<file path="src/rtl/uart_rx_ref.sv">
// uart_rx_ref: 8N1 UART receiver, companion to uart_tx_ref, in the sys_clk domain.
// The serial line is synchronised, then a falling edge starts a frame. The start bit is
// re-checked at half a bit. Data, optional parity and stop bits are each sampled at a bit
// centre.
// Optional build macro UART_RX_PARITY_EN adds an even-parity bit and a uart_rx_parity_err strobe.
module uart_rx_ref #(
  parameter int unsigned BPS     = 9600,
  parameter int unsigned CLK_FRE = 50_000_000
) (
  input  logic       sys_clk,
  input  logic       sys_rst,
  input  logic       uart_rxd,
  output logic [7:0] uart_rx_data,
  output logic       uart_rx_done,
  output logic       uart_rx_frame_err,
  output logic       uart_rx_busy
`ifdef UART_RX_PARITY_EN
  ,
  output logic       uart_rx_parity_err
`endif
);

  localparam int unsigned BAUD_CNT_MAX  = CLK_FRE / BPS;
  localparam int unsigned BAUD_CNT_HALF = BAUD_CNT_MAX / 2;
  localparam int unsigned CW            = $clog2(BAUD_CNT_MAX);

  localparam logic [CW-1:0] CntLast     = CW'(BAUD_CNT_MAX - 1);
  localparam logic [CW-1:0] CntHalfLast = CW'(BAUD_CNT_HALF - 1);

  typedef enum logic [2:0] {
    StIdle,
    StStart,
    StData,
    StParity,
    StStop
  } state_e;

  state_e        state_q, state_d;
  logic [CW-1:0] cnt_q, cnt_d;
  logic [2:0]    bit_cnt_q, bit_cnt_d;
  logic [7:0]    shift_q, shift_d;
  logic [7:0]    data_q, data_d;
  logic          done_q, done_d;
  logic          ferr_q, ferr_d;
`ifdef UART_RX_PARITY_EN
  logic          par_q, par_d;
  logic          perr_q, perr_d;
`endif

  logic rx_sync1_q, rx_sync2_q, rx_prev_q;
  logic rx_fall;

  // Two-flop synchroniser plus a history flop for falling-edge detection.
  always_ff @(posedge sys_clk) begin
    if (sys_rst) begin
      rx_sync1_q <= 1'b1;
      rx_sync2_q <= 1'b1;
      rx_prev_q  <= 1'b1;
    end else begin
      rx_sync1_q <= uart_rxd;
      rx_sync2_q <= rx_sync1_q;
      rx_prev_q  <= rx_sync2_q;
    end
  end

  // Only a fresh 1->0 transition counts; a line held low never retriggers.
  assign rx_fall = rx_prev_q & ~rx_sync2_q;

  // State, counters, shift register and registered strobes.
  always_ff @(posedge sys_clk) begin
    if (sys_rst) begin
      state_q   <= StIdle;
      cnt_q     <= '0;
      bit_cnt_q <= '0;
      shift_q   <= '0;
      data_q    <= '0;
      done_q    <= 1'b0;
      ferr_q    <= 1'b0;
`ifdef UART_RX_PARITY_EN
      par_q     <= 1'b0;
      perr_q    <= 1'b0;
`endif
    end else begin
      state_q   <= state_d;
      cnt_q     <= cnt_d;
      bit_cnt_q <= bit_cnt_d;
      shift_q   <= shift_d;
      data_q    <= data_d;
      done_q    <= done_d;
      ferr_q    <= ferr_d;
`ifdef UART_RX_PARITY_EN
      par_q     <= par_d;
      perr_q    <= perr_d;
`endif
    end
  end

  // Next-state logic: bit-centre sampling and frame checking.
  always_comb begin
    state_d   = state_q;
    cnt_d     = cnt_q;
    bit_cnt_d = bit_cnt_q;
    shift_d   = shift_q;
    data_d    = data_q;
    done_d    = 1'b0;
    ferr_d    = 1'b0;
`ifdef UART_RX_PARITY_EN
    par_d     = par_q;
    perr_d    = 1'b0;
`endif
    unique case (state_q)
      StIdle: begin
        cnt_d = '0;
        if (rx_fall) begin
          state_d = StStart;
        end
      end
      StStart: begin
        if (cnt_q == CntHalfLast) begin
          cnt_d     = '0;
          bit_cnt_d = '0;
          // A start bit that is high again at half a bit was a glitch.
          state_d   = rx_sync2_q ? StIdle : StData;
        end else begin
          cnt_d = cnt_q + CW'(1);
        end
      end
      StData: begin
        if (cnt_q == CntLast) begin
          cnt_d              = '0;
          shift_d[bit_cnt_q] = rx_sync2_q;
          bit_cnt_d          = bit_cnt_q + 3'd1;
          if (bit_cnt_q == 3'd7) begin
`ifdef UART_RX_PARITY_EN
            state_d = StParity;
`else
            state_d = StStop;
`endif
          end
        end else begin
          cnt_d = cnt_q + CW'(1);
        end
      end
      StParity: begin
`ifdef UART_RX_PARITY_EN
        if (cnt_q == CntLast) begin
          cnt_d   = '0;
          par_d   = rx_sync2_q;
          state_d = StStop;
        end else begin
          cnt_d = cnt_q + CW'(1);
        end
`else
        state_d = StIdle;
`endif
      end
      StStop: begin
        if (cnt_q == CntLast) begin
          cnt_d   = '0;
          // Back to idle mid-stop-bit so a following start edge is not missed.
          state_d = StIdle;
          if (!rx_sync2_q) begin
            ferr_d = 1'b1;
`ifdef UART_RX_PARITY_EN
          end else if (par_q != ^shift_q) begin
            perr_d = 1'b1;
`endif
          end else begin
            data_d = shift_q;
            done_d = 1'b1;
          end
        end else begin
          cnt_d = cnt_q + CW'(1);
        end
      end
      default: state_d = StIdle;
    endcase
  end

  assign uart_rx_data      = data_q;
  assign uart_rx_done      = done_q;
  assign uart_rx_frame_err = ferr_q;
  assign uart_rx_busy      = (state_q != StIdle);
`ifdef UART_RX_PARITY_EN
  assign uart_rx_parity_err = perr_q;
`endif

endmodule

</file>
<file path="config.mk">
export PLATFORM = ihp-sg13g2
export DESIGN_NAME = uart_rx_ref
export DESIGN_NICKNAME = d
export VERILOG_FILES = /design/src/rtl/uart_rx_ref.sv
export SDC_FILE = /design/constraint.sdc
export NUM_CORES = 1
export LEC_CHECK = 0
export BUFFER_PORTS_ARGS = -buffer_cell sg13g2_buf_2
export CORE_MARGIN = 22
export CORE_UTILIZATION = 60
export CTS_BUF_LIST = sg13g2_buf_8 sg13g2_buf_16
export DETAILED_ROUTE_END_ITERATION = 12
export PLACE_DENSITY_LB_ADDON = 0.08
export SLEW_MARGIN = 20
export SYNTH_ARGS = -nofsm -noshare
export SYNTH_HDL_FRONTEND = slang
export SYNTH_SLANG_ARGS = --single-unit
</file>
<file path="constraint.sdc">
create_clock -name sys_clk -period 1.4 [get_ports sys_clk]
set_input_delay 0.14 -clock sys_clk [delete_from_list [all_inputs] [get_ports sys_clk]]
set_output_delay 0.14 -clock sys_clk [all_outputs]
set_load 0.1 [all_outputs]
</file>
; ---- Word level (Yosys, flattened, before mapping)
; Index checks and enable logic that the tools add are counted.
[word_totals]
memories = 0
word_cells = 58
mem_bits_ro = 0
register_bits = 40
latch_bits = 0
mem_bits_rw = 0
out_inout_bits = 11
[classes]
magnitude_cmp = 2
eq_ne = 11
n_addsub = 2
reduce_logical = 11
n_mux = 18
bitwise = 4
n_mul = 0
shift = 0
div = 0
[ops]
columns = cell, n
row1 = one-hot mux 13 bit (3 select lines), 1
row2 = 2-to-1 mux 13 bit, 2
row3 = 2-to-1 mux 3 bit, 7
row4 = adder 13 x 1 -> 13 bit (second input constant), 1
row5 = equality test 13 x 12 -> 1 bit (second input constant), 1
row6 = equality test 13 bit (second input constant), 1
row7 = one-hot mux 3 bit (4 select lines), 1
row8 = != test 2 bit (second input constant), 5
row9 = bitwise mux 8 bit, 1
row10 = equality test 3 bit (second input constant), 2
row11 = one-hot mux 3 bit (2 select lines), 1
row12 = AND reduction 3 bit, 2
row13 = nonzero test 3 bit, 2
row14 = AND reduction 5 bit, 1
row15 = < comparator 3 x 4 -> 1 bit (second input constant), 1
row16 = adder 3 x 1 -> 3 bit (second input constant), 1
row17 = demux 1 bit (select 3 bit), 1
row18 = equality test 3 x 1 -> 1 bit (second input constant), 1
row19 = equality test 3 x 2 -> 1 bit (second input constant), 1
row20 = greater-or-equal comparator 3 x 1 -> 1 bit (second input constant), 1
row21 = zero test 3 bit, 1
row22 = 2-to-1 mux 1 bit, 3
row23 = inverter 1 bit, 3
row24 = OR reduction 3 bit, 1
row25 = other kinds (6), 6

; ---- Depth between registers and ports, before layout
; Gate-level depths: netlist of the first run.
[depth]
ltp_word = 5
depth_mapped = 8
depth_no_buf = 5

; ---- Least setup slack after synthesis of the first run
; No wires, ideal clock.
[synth_path]
path_type = reg-to-reg
from = reg cnt_q[2]
to = reg data_q[7], in the netlist uart_rx_data[7]
period_less_slack_ns = 1.197
path_stages_with_launch = 8
setup_slack_ns = 0.203
t_required_ns = 1.274
arrival_ns = 1.071
setup_ns = 0.126
cell_sequence = dfrbpq_1 > nand4_1 > nor4_2 > and4_1 > buf_8 > buf_16 > nand2b_1 > a21oi_1
[synth_between]
elab_chain_len = 2
[synth_rtl]
columns = element, line
row1 = start: declaration, 39  ; logic [CW-1:0] cnt_q, cnt_d;
row2 = start signal: assignment, 85  ; cnt_q <= cnt_d;
row3 = equality test 13 bit, 158  ; if (cnt_q == CntLast) begin
row4 = AND reduction 3 bit (no source line), -
row5 = end signal: assignment, 88  ; data_q <= data_d;
row6 = end: declaration, 42  ; logic [7:0] data_q, data_d;
; No other way between the ends.
; A chain may end at the register's enable or synchronous reset.

; ---- Final worst setup path of the first run
[layout_path]
from = reg cnt_q[0]
to = reg state_q[0]
[layout_between]
elab_chain_len = 3
word_cells_on_any_way = 6
cone_classes = eq/ne: 5 / reduce/logical: 1
[layout_rtl]
columns = element, line
row1 = equality test 13 bit / equality test 13 x 12 -> 1 bit (equally long branches), "129, 158, 119"
row2 = != test 2 bit (no source line), -
row3 = AND reduction 5 bit (no source line) *, -
row4 = end signal: assignment, 72  ; state_q <= StIdle;
row5 = end signal: assignment, 84  ; state_q <= state_d;
row6 = end: declaration, 38  ; state_e state_q, state_d;
; Mark *: on every way between the ends. The rest lies on a longest branch, timed or not.

==> flow_metrics.py, run 1 <==
metrics = {
    "critical_path": {
        "required_ns": 1.43,
        "crit_path_cell_trace": "nand4_1 -> nor4_2 -> buf_2 -> nand3_1 -> a21o_1 -> a221oi_1",
        "slowest_delay_ns": 0.23,
        "crit_fanout": 7,
        "critPathLaunchType": "flop",
        "worst-setup-path-type": "flop to flop",
        "cp-end-kind": "flop",
        "rr_worst_depth": 6,
        "slowest_stage": "dfrbpq_1",
        "cp.arrival_ns": 1.33,
        "path_delay_family": "simple AND/OR/NAND/NOR gates",
        "path_depth": 6,
        "crit_buf_inv": 1,
    },
    "timing": {
        "tightestPinTransition_ns": 0.247,
        "final_max_slew_viol_count": 0,
        "fin_ws_ns": 0.0946,
        "setup_viol": 0,
        "slew_headroom_pct": 90.2,
        "clock_skew_ns": 0.00330,
        "hold_viol_final": 0,
        "fin_crit_sh_pct": 93.2,
        "drv_fanout": 0,
        "tns_ns": 0,
        "post-route-min-period_ns": 1.31,
        "fmax_mhz": 766,
        "fin_hold_ws_ns": 0.136,
    },
    "global_route": {
        "grt_usage_pct": 5.67,
        "grt_max_degree": 9,
        "grt_pass1_vias": 1761,
        "grt_pass1_wl_um": 10100,
        "antenna_found_initial": 0,
        "grt_overflow": 0,
    },
    "yosys": {
        "syn_area_per_cell_um2": 16.4,
        "syn_inst": 240,
        "synth-simple-area-share_pct": 28.8,
        "synth_compound_area_share_pct": 10.4,
        "ys_seq_area_share_pct": 49.9,
        "synth_mux_area_share_pct": 1.39,
        "ys_ff_latch": 40,
        "synth_comb_area_leader": "simple AND/OR/NAND/NOR gates",
        "yosysWarningCount": 1,
        "netlist_area_um2": 3920,
        "synthXorXnorAreaFrac_pct": 4.07,
        "ys_types": 30,
    },
    "die": {
        "n_tap_cell": 0,
        "die_w_um": 125,
        "die_h_um": 125,
        "num_io_pins": 14,
        "core_um2": 6400,
        "start_util_pct": 61.3,
        "dieArea_um2": 15600,
        "rows": 21,
    },
    "clock_tree": {
        "holdBufCountCts": 0,
        "clkSinkCount": 40,
        "numCtsBuffers": 9,
        "clock_tree.root_cell": "buf_8",
        "cts_buffer_depth": 2,
        "cts.clk_slew.worst_paths_ns": 0.03,
        "cts_tree": "done",
        "clock_latency_ns": 0.17,
        "htreeDepth": 3,
    },
    "outcome": {
        "status": "complete, no violations",
    },
    "power": {
        "power_mw": 2.36,
        "p_per_area_nw_per_um2": 521,
        "ir_worst_vdd_mv": 7.53,
        "leakage_nw": 134,
    },
    "finish": {
        "layoutNonFillerInstCount": 306,
        "diodes": 0,
        "final_nets": 311,
        "final_layout_size_suffix_gt1_share_pct": 11.1,
        "synthToLayoutAreaGrowth_pct": 15.3,
    },
    "route": {
        "finalWirelength_um": 5950,
        "first_pass_iters": 4,
        "vias_per_cell": 5.64,
        "ant_nets": 0,
        "drc": 0,
        "vias": 1727,
        "drtIter0Drc": 57,
        "wire_per_inst_um": 19.4,
    },
    "job": {
        "maxCapViolCount": 0,
    },
    "place": {
        "post-place-cells": 293,
        "dpl.hpwl_um": 4560,
        "dp_slack_ns": 0.0701,
        "numPortBuffers": 13,
        "gp_congestion": 0.479,
    },
    "hold_path": {
        "hold_depth": 2,
        "worstHoldPathType": "input port to flop",
    },
}
## cell type report
cell class | instances | area [µm²]
clock buffers | 9 | 212
fillers | 328 | 1870
inverters | 9 | 49.0
multi-input cells | 177 | 1760
flip-flops and latches | 40 | 1960
tie cells | 40 | 290
repair buffers | 31 | 259
## worst reg2reg max path: stages, from the launching register on
cell	delay [ns]
dfrbpq_1	0.23
nand4_1	0.20
nor4_2	0.21
buf_2	0.14
nand3_1	0.12
a21o_1	0.13
a221oi_1	0.14
## layout by cell type (no fill, tap or decap), types with 12 or more instances in the layout
cell	Yosys	layout
nand2_1	28	28
nand2b_1	13	13
nor2_1	12	12
nand4_1	14	14
o21ai_1	15	15
dfrbpq_1	40	40
tiehi	1	40
buf_2	4	19
a21oi_1	21	21
buf_1	7	12
## synthesized netlist by cell type, drive strengths merged
master	number	area, µm²
inv	9	49.0
tiehi	1	7.26
mux2	3	54.4
nand2b	13	118
or4	2	30.8
a21o	2	25.4
nand2	28	203
nand3b	1	12.7
nor2b	9	81.6
nand3	11	99.8
xor2	6	87.1
and2	9	81.6
a21oi	21	191
nor2	12	87.1
a221oi	4	58.1
nor4	3	54.4
and4	5	72.6
dfrbpq	40	1960
or2	7	63.5
xnor2	5	72.6
nand4	14	152
o21ai	15	136
nor3	7	70.8
buf	13	156
## path summary, 6_finish.rpt
kind,start,endpoint,slack [ns]
max,cnt_q[0]$_SDFFE_PP0P_,state_q[0]$_SDFFE_PP0P_,0.09
min,uart_rxd,rx_sync1_q$_SDFF_PP1_,0.14
max reg2reg,cnt_q[0]$_SDFFE_PP0P_,state_q[0]$_SDFFE_PP0P_,0.09
min reg2reg,rx_sync1_q$_SDFF_PP1_,rx_sync2_q$_SDFF_PP1_,0.28
## report_power, final
group	switching [mW]	internal [mW]
sequential	0.00402	1.55
clock	0.278	0.471
combinational	0.0422	0.0143
## metal layers
layer	track usage, %	routed length (µm)
Metal2	15.0	3230
Metal3	8.55	2650
Metal4	0	76
Metal5	0	0
## timing repair
item	in CTS	in global routing
setup endpoints to repair	0	13
resized for setup	0	6
setup buffers	0	4
## sequential cells by signal (all words and copies together), names as in the netlist
signal and cells:
rx_sync2_q 1, uart_rx_frame_err 1, cnt_q 13, state_q 3
rx_prev_q 1, rx_sync1_q 1, uart_rx_done 1, uart_rx_data 8
bit_cnt_q 3, shift_q 8
## logic make-up after synthesis
group	after synthesis
simple gates	121
mux	3
xor+xnor	11
buf+inv	22
other cells	1
compound gates	42
flops	40
## per-stage QoR
stage               instance area [µm²]  util [%]
finish                             4530      70.7
global route                       4530      70.7
CTS                                4480      70.0
detailed placement                 4270      66.7
global placement                   4270      66.7
floorplan                          4210         -
No activity file was read; power rests on OpenSTA's default activity.
==> run 2, diff against run 1 <==
Settings changed: RECOVER_POWER set to 100.
==> flow_metrics.py, run 2 (synthesis results as in run 1) <==
metrics = {
    "hold_path": {
        "hold_depth": 2,
        "worstHoldPathType": "input port to flop",
    },
    "clock_tree": {
        "cts_tree": "done",
        "clock_latency_ns": 0.17,
        "numCtsBuffers": 9,
        "cts_buffer_depth": 2,
        "cts.clk_slew.worst_paths_ns": 0.03,
        "clock_tree.root_cell": "buf_8",
        "htreeDepth": 3,
        "clkSinkCount": 40,
    },
    "route": {
        "drtIter0Drc": 49,
        "vias": 1728,
        "wl_metal2_um": 3240,
        "metal4_length_um": 38,
        "top_layer_used": "Metal4",
        "first_pass_iters": 4,
        "wl_metal3_um": 2640,
        "wire_per_inst_um": 19.3,
        "ant_nets": 0,
        "vias_per_cell": 5.65,
        "finalWirelength_um": 5920,
        "drc": 0,
    },
    "power": {
        "p_sw_share_pct": 13.8,
        "pwr-share-comb_pct": 2.4,
        "ir_worst_vdd_mv": 7.52,
        "leakage_nw": 133,
        "pwr-share-seq_pct": 65.8,
        "clkPwrFrac_pct": 31.8,
        "p_switching_uw": 325,
        "p_per_area_nw_per_um2": 523,
        "internal_power_mw": 2.03,
    },
    "global_route": {
        "antenna_found_initial": 0,
        "grt_overflow": 0,
        "grt_pass1_wl_um": 10100,
        "grt_usage_pct": 5.67,
        "grt_max_degree": 9,
        "grt_pass1_vias": 1761,
    },
    "finish": {
        "diodes": 0,
        "final_core_utilization_pct": 70.4,
        "final_nets": 311,
        "fillers": 337,
        "final_layout_size_suffix_gt1_share_pct": 7.52,
        "largest_reg_flops": 13,
        "regMostFlops": "cnt_q",
        "final_cell_mix": "40 x dfrbpq_1, 40 x tiehi, 28 x nand2_1, 23 x buf_1, 21 x a21oi_1",
        "synthToLayoutAreaGrowth_pct": 14.8,
    },
    "timing": {
        "fin_crit_sh_pct": 93.3,
        "final_max_slew_viol_count": 0,
        "setup_viol": 0,
        "tightestPinTransition_ns": 0.424,
        "tns_ns": 0,
        "clock_skew_ns": 0.00328,
        "fmax_mhz": 766,
        "slew_headroom_pct": 83.1,
        "drv_fanout": 0,
        "post-route-min-period_ns": 1.31,
        "hold_viol_final": 0,
    },
    "critical_path": {
        "cp-end-kind": "flop",
        "rrSetupSlack_ns": 0.09,
        "cp.arrival_ns": 1.34,
        "required_ns": 1.43,
        "worst-setup-path-type": "flop to flop",
        "crit_fanout": 7,
        "rr_worst_depth": 6,
        "critPathLaunchType": "flop",
    },
    "die": {
        "rows": 21,
        "n_tap_cell": 0,
        "die_h_um": 125,
        "dieArea_um2": 15600,
        "num_io_pins": 14,
        "core_um2": 6400,
        "start_util_pct": 61.3,
        "die_w_um": 125,
    },
    "place": {
        "numPortBuffers": 13,
        "dpl.hpwl_um": 4560,
        "gp_congestion": 0.479,
    },
    "outcome": {
        "status": "complete, no violations",
    },
    "job": {
        "maxCapViolCount": 0,
    },
}
run 2: path summary, 6_finish.rpt:
| path | start | endpoint |
|---|---|---|
| setup / recovery | cnt_q[0]$_SDFFE_PP0P_ | state_q[0]$_SDFFE_PP0P_ |
| hold / removal | uart_rxd | rx_sync1_q$_SDFF_PP1_ |
| setup reg to reg | cnt_q[0]$_SDFFE_PP0P_ | state_q[0]$_SDFFE_PP0P_ |
| hold reg to reg | rx_sync1_q$_SDFF_PP1_ | rx_sync2_q$_SDFF_PP1_ |
run 2: cell type report:
class / count / area [µm²] / area share [%]
Sequential cell: 40 / 1960 / 43.5
Inverter: 9 / 49.0 / 1.09
Multi-Input combinational cell: 177 / 1760 / 39.0
Timing Repair Buffer: 31 / 240 / 5.31
Tie cell: 40 / 290 / 6.44
Clock buffer: 9 / 212 / 4.71
run 2: power by group through the flow:
stage / Sequential [mW] / Combinational (mW) / Clock (mW)
floorplan: 1.56 / 0.0427 / 0
global placement: 1.56 / 0.0528 / 0
detailed placement: 1.56 / 0.0536 / 0
CTS: 1.55 / 0.0538 / 0.767
global route: 1.55 / 0.0637 / 0.807
finish: 1.55 / 0.0561 / 0.750
run 2: per-stage QoR:
step	setup slack, ns	cells	instance area, µm²	hold slack (ns)	total power [mW]
6_report	0.0939	306	4510	0.135	2.36
5_1_grt	-0.000347	306	4510	0.128	2.42
4_1_cts	0.0573	302	4480	0.129	2.37
3_5_place_dp	0.0701	293	4270	0.272	1.62
3_3_place_gp	0.124	293	4270	0.270	1.62
2_1_floorplan	0.203	279	4210	0.245	1.60
run 2: layer usage:
metal	vias to the layer above	global-route usage, %
Metal1	958	-
Metal2	754	15.0
Metal3	16	8.55
Metal4	0	0
Metal5	-	0
run 2: worst max-delay path, stage by stage, from the launching register on:
cell and delay (ns):
dfrbpq_1 0.23, nand4_1 0.20, nor4_2 0.21, buf_2 0.14, nand3_1 0.12, a21o_1 0.13
a221oi_1 0.14
run 2: what timing repair did:
| item | CTS | global route |
|---|---|---|
| endpoints found under the setup margin | 0 | 13 |
| resized for setup | 0 | 6 |
| setup buffers | 0 | 4 |
| hold buffers | 0 | 0 |
==> run 3, diff against run 2 <==
Settings changed: REMOVE_ABC_BUFFERS set to 1.
==> flow_metrics.py, run 3 (synthesis results as in run 1) <==
metrics = {
    "finish": {
        "largest_reg_flops": 13,
        "synthToLayoutAreaGrowth_pct": 15.0,
        "design_area_um2": 4510,
        "regMostFlops": "cnt_q",
        "diodes": 0,
        "fillers": 319,
        "final_nets": 313,
        "final_cell_mix": "40 x dfrbpq_1, 40 x tiehi, 29 x buf_1, 28 x nand2_1, 21 x a21oi_1",
        "final_layout_size_suffix_gt1_share_pct": 5.84,
    },
    "timing": {
        "rsz0062_at_grt": "false",
        "fin_ws_ns": 0.0996,
        "clock_skew_ns": 0.00229,
        "drv_fanout": 0,
        "tightestPinTransition_ns": 0.423,
        "hold_viol_final": 0,
        "final_max_slew_viol_count": 0,
        "post-route-min-period_ns": 1.30,
        "slew_headroom_pct": 83.1,
        "fin_crit_sh_pct": 92.9,
        "fmax_mhz": 769,
        "setup_viol": 0,
        "tns_ns": 0,
    },
    "outcome": {
        "status": "complete, no violations",
    },
    "critical_path": {
        "worst-setup-path-type": "flop to flop",
        "cp.arrival_ns": 1.36,
        "critPathLaunchType": "flop",
        "required_ns": 1.46,
        "crit_fanout": 7,
        "r2r-end": "shift_q[3]$_SDFFE_PP0P_",
        "rr_worst_depth": 5,
        "rrSetupSlack_ns": 0.1,
        "r2r_start": "cnt_q[0]$_SDFFE_PP0P_",
        "cp-end-kind": "flop",
    },
    "global_route": {
        "grt_overflow": 0,
        "grt_max_degree": 9,
        "grt_pass1_wl_um": 9920,
        "antenna_found_initial": 0,
        "grt_pass1_vias": 1757,
        "grt_usage_pct": 5.65,
    },
    "route": {
        "finalWirelength_um": 5940,
        "ant_nets": 0,
        "metal4_length_um": 210,
        "vias": 1748,
        "drc": 0,
        "drtIter0Drc": 69,
        "wl_metal3_um": 2330,
        "wl_metal2_um": 3400,
        "first_pass_iters": 4,
        "wire_per_inst_um": 19.3,
        "vias_per_cell": 5.68,
    },
    "place": {
        "placed_area_um2": 4300,
        "numPortBuffers": 13,
        "dp_slack_ns": 0.115,
        "gp_congestion": 0.473,
        "dpl.hpwl_um": 4500,
    },
    "clock_tree": {
        "cts_tree": "done",
        "cts.clk_slew.worst_paths_ns": 0.03,
        "cts_buffer_depth": 2,
        "clock_latency_ns": 0.17,
        "clkSinkCount": 40,
        "htreeDepth": 3,
        "clock_tree.root_cell": "buf_8",
        "numCtsBuffers": 9,
        "holdBufCountCts": 0,
    },
    "hold_path": {
        "hold_depth": 2,
        "hold_end": "rx_sync1_q$_SDFF_PP1_",
        "hp-start": "uart_rxd",
        "worstHoldPathType": "input port to flop",
    },
    "power": {
        "ir_worst_vdd_mv": 2.82,
        "clkPwrFrac_pct": 31.7,
        "internal_power_mw": 2.03,
        "pwr-share-comb_pct": 2.3,
        "power_mw": 2.35,
        "p_per_area_nw_per_um2": 521,
        "leakage_nw": 135,
        "p_switching_uw": 321,
        "p_sw_share_pct": 13.6,
        "pwr-share-seq_pct": 66.0,
    },
    "die": {
        "dieArea_um2": 15600,
        "die_w_um": 125,
        "core_um2": 6400,
        "die_h_um": 125,
        "start_util_pct": 61.3,
        "n_tap_cell": 0,
        "num_io_pins": 14,
        "rows": 21,
    },
    "job": {
        "maxCapViolCount": 0,
    },
}
[run 3: worst max path at each step]
stage,from,end,slack [ns],cells past startpoint
finish,cnt_q[0]$_SDFFE_PP0P_,shift_q[3]$_SDFFE_PP0P_,0.1,5
global route,cnt_q[10]$_SDFFE_PP0P_,shift_q[4]$_SDFFE_PP0P_,0.002,5
CTS,cnt_q[7]$_SDFFE_PP0P_,uart_rx_data[0]$_SDFFE_PP0P_,0.10,6
detailed placement,cnt_q[0]$_SDFFE_PP0P_,uart_rx_data[4]$_SDFFE_PP0P_,0.12,6
global placement,cnt_q[10]$_SDFFE_PP0P_,uart_rx_data[1]$_SDFFE_PP0P_,0.13,6
floorplan,cnt_q[2]$_SDFFE_PP0P_,uart_rx_data[0]$_SDFFE_PP0P_,0.18,5
[run 3: layout make-up]
cell class                 instances  area, µm²  area share, %
sequential                        40       1960           43.4
multi-input combinational        177       1750           38.9
clock buffer                       9        212           4.70
timing repair buffer              33        247           5.47
inverter                           9       49.0           1.09
tie                               40        290           6.43
[run 3: layer usage]
| metal | GRT usage, % | vias to the layer above | part of all wire, % |
|---|---|---|---|
| Metal5 | 0 | - | 0 |
| Metal2 | 15.5 | 740 | 57 |
| Metal1 | - | 959 | - |
| Metal4 | 0.0912 | 0 | 3.5 |
| Metal3 | 7.98 | 49 | 39 |
[run 3: through the flow]
stage	cells	hold slack [ns]	utilization, %
detailed placement	297	0.275	67.2
global placement	297	0.269	67.2
global route	308	0.128	70.5
CTS	306	0.132	70.5
floorplan	266	0.193	-
finish	308	0.139	70.5
[run 3: repair_timing]
action,in CTS,in global routing
gates resized for setup,0,4
setup endpoints to repair,0,8
setup buffers,0,2
[run 3: power by group through the flow]
stage,clock network [mW],registers [mW],logic [mW]
after floorplan,0,1.56,0.0352
after global placement,0,1.56,0.0532
after detailed placement,0,1.56,0.0534
after CTS,0.763,1.55,0.0535
after global routing,0.811,1.55,0.0622
final,0.746,1.55,0.0543
[run 3: worst max-delay path, cell delays in order (launching register included)]
cell	delay (ns)
dfrbpq_1	0.24
nand4_1	0.20
or4_2	0.27
nor4_2	0.21
mux2_1	0.20
and2_1	0.07
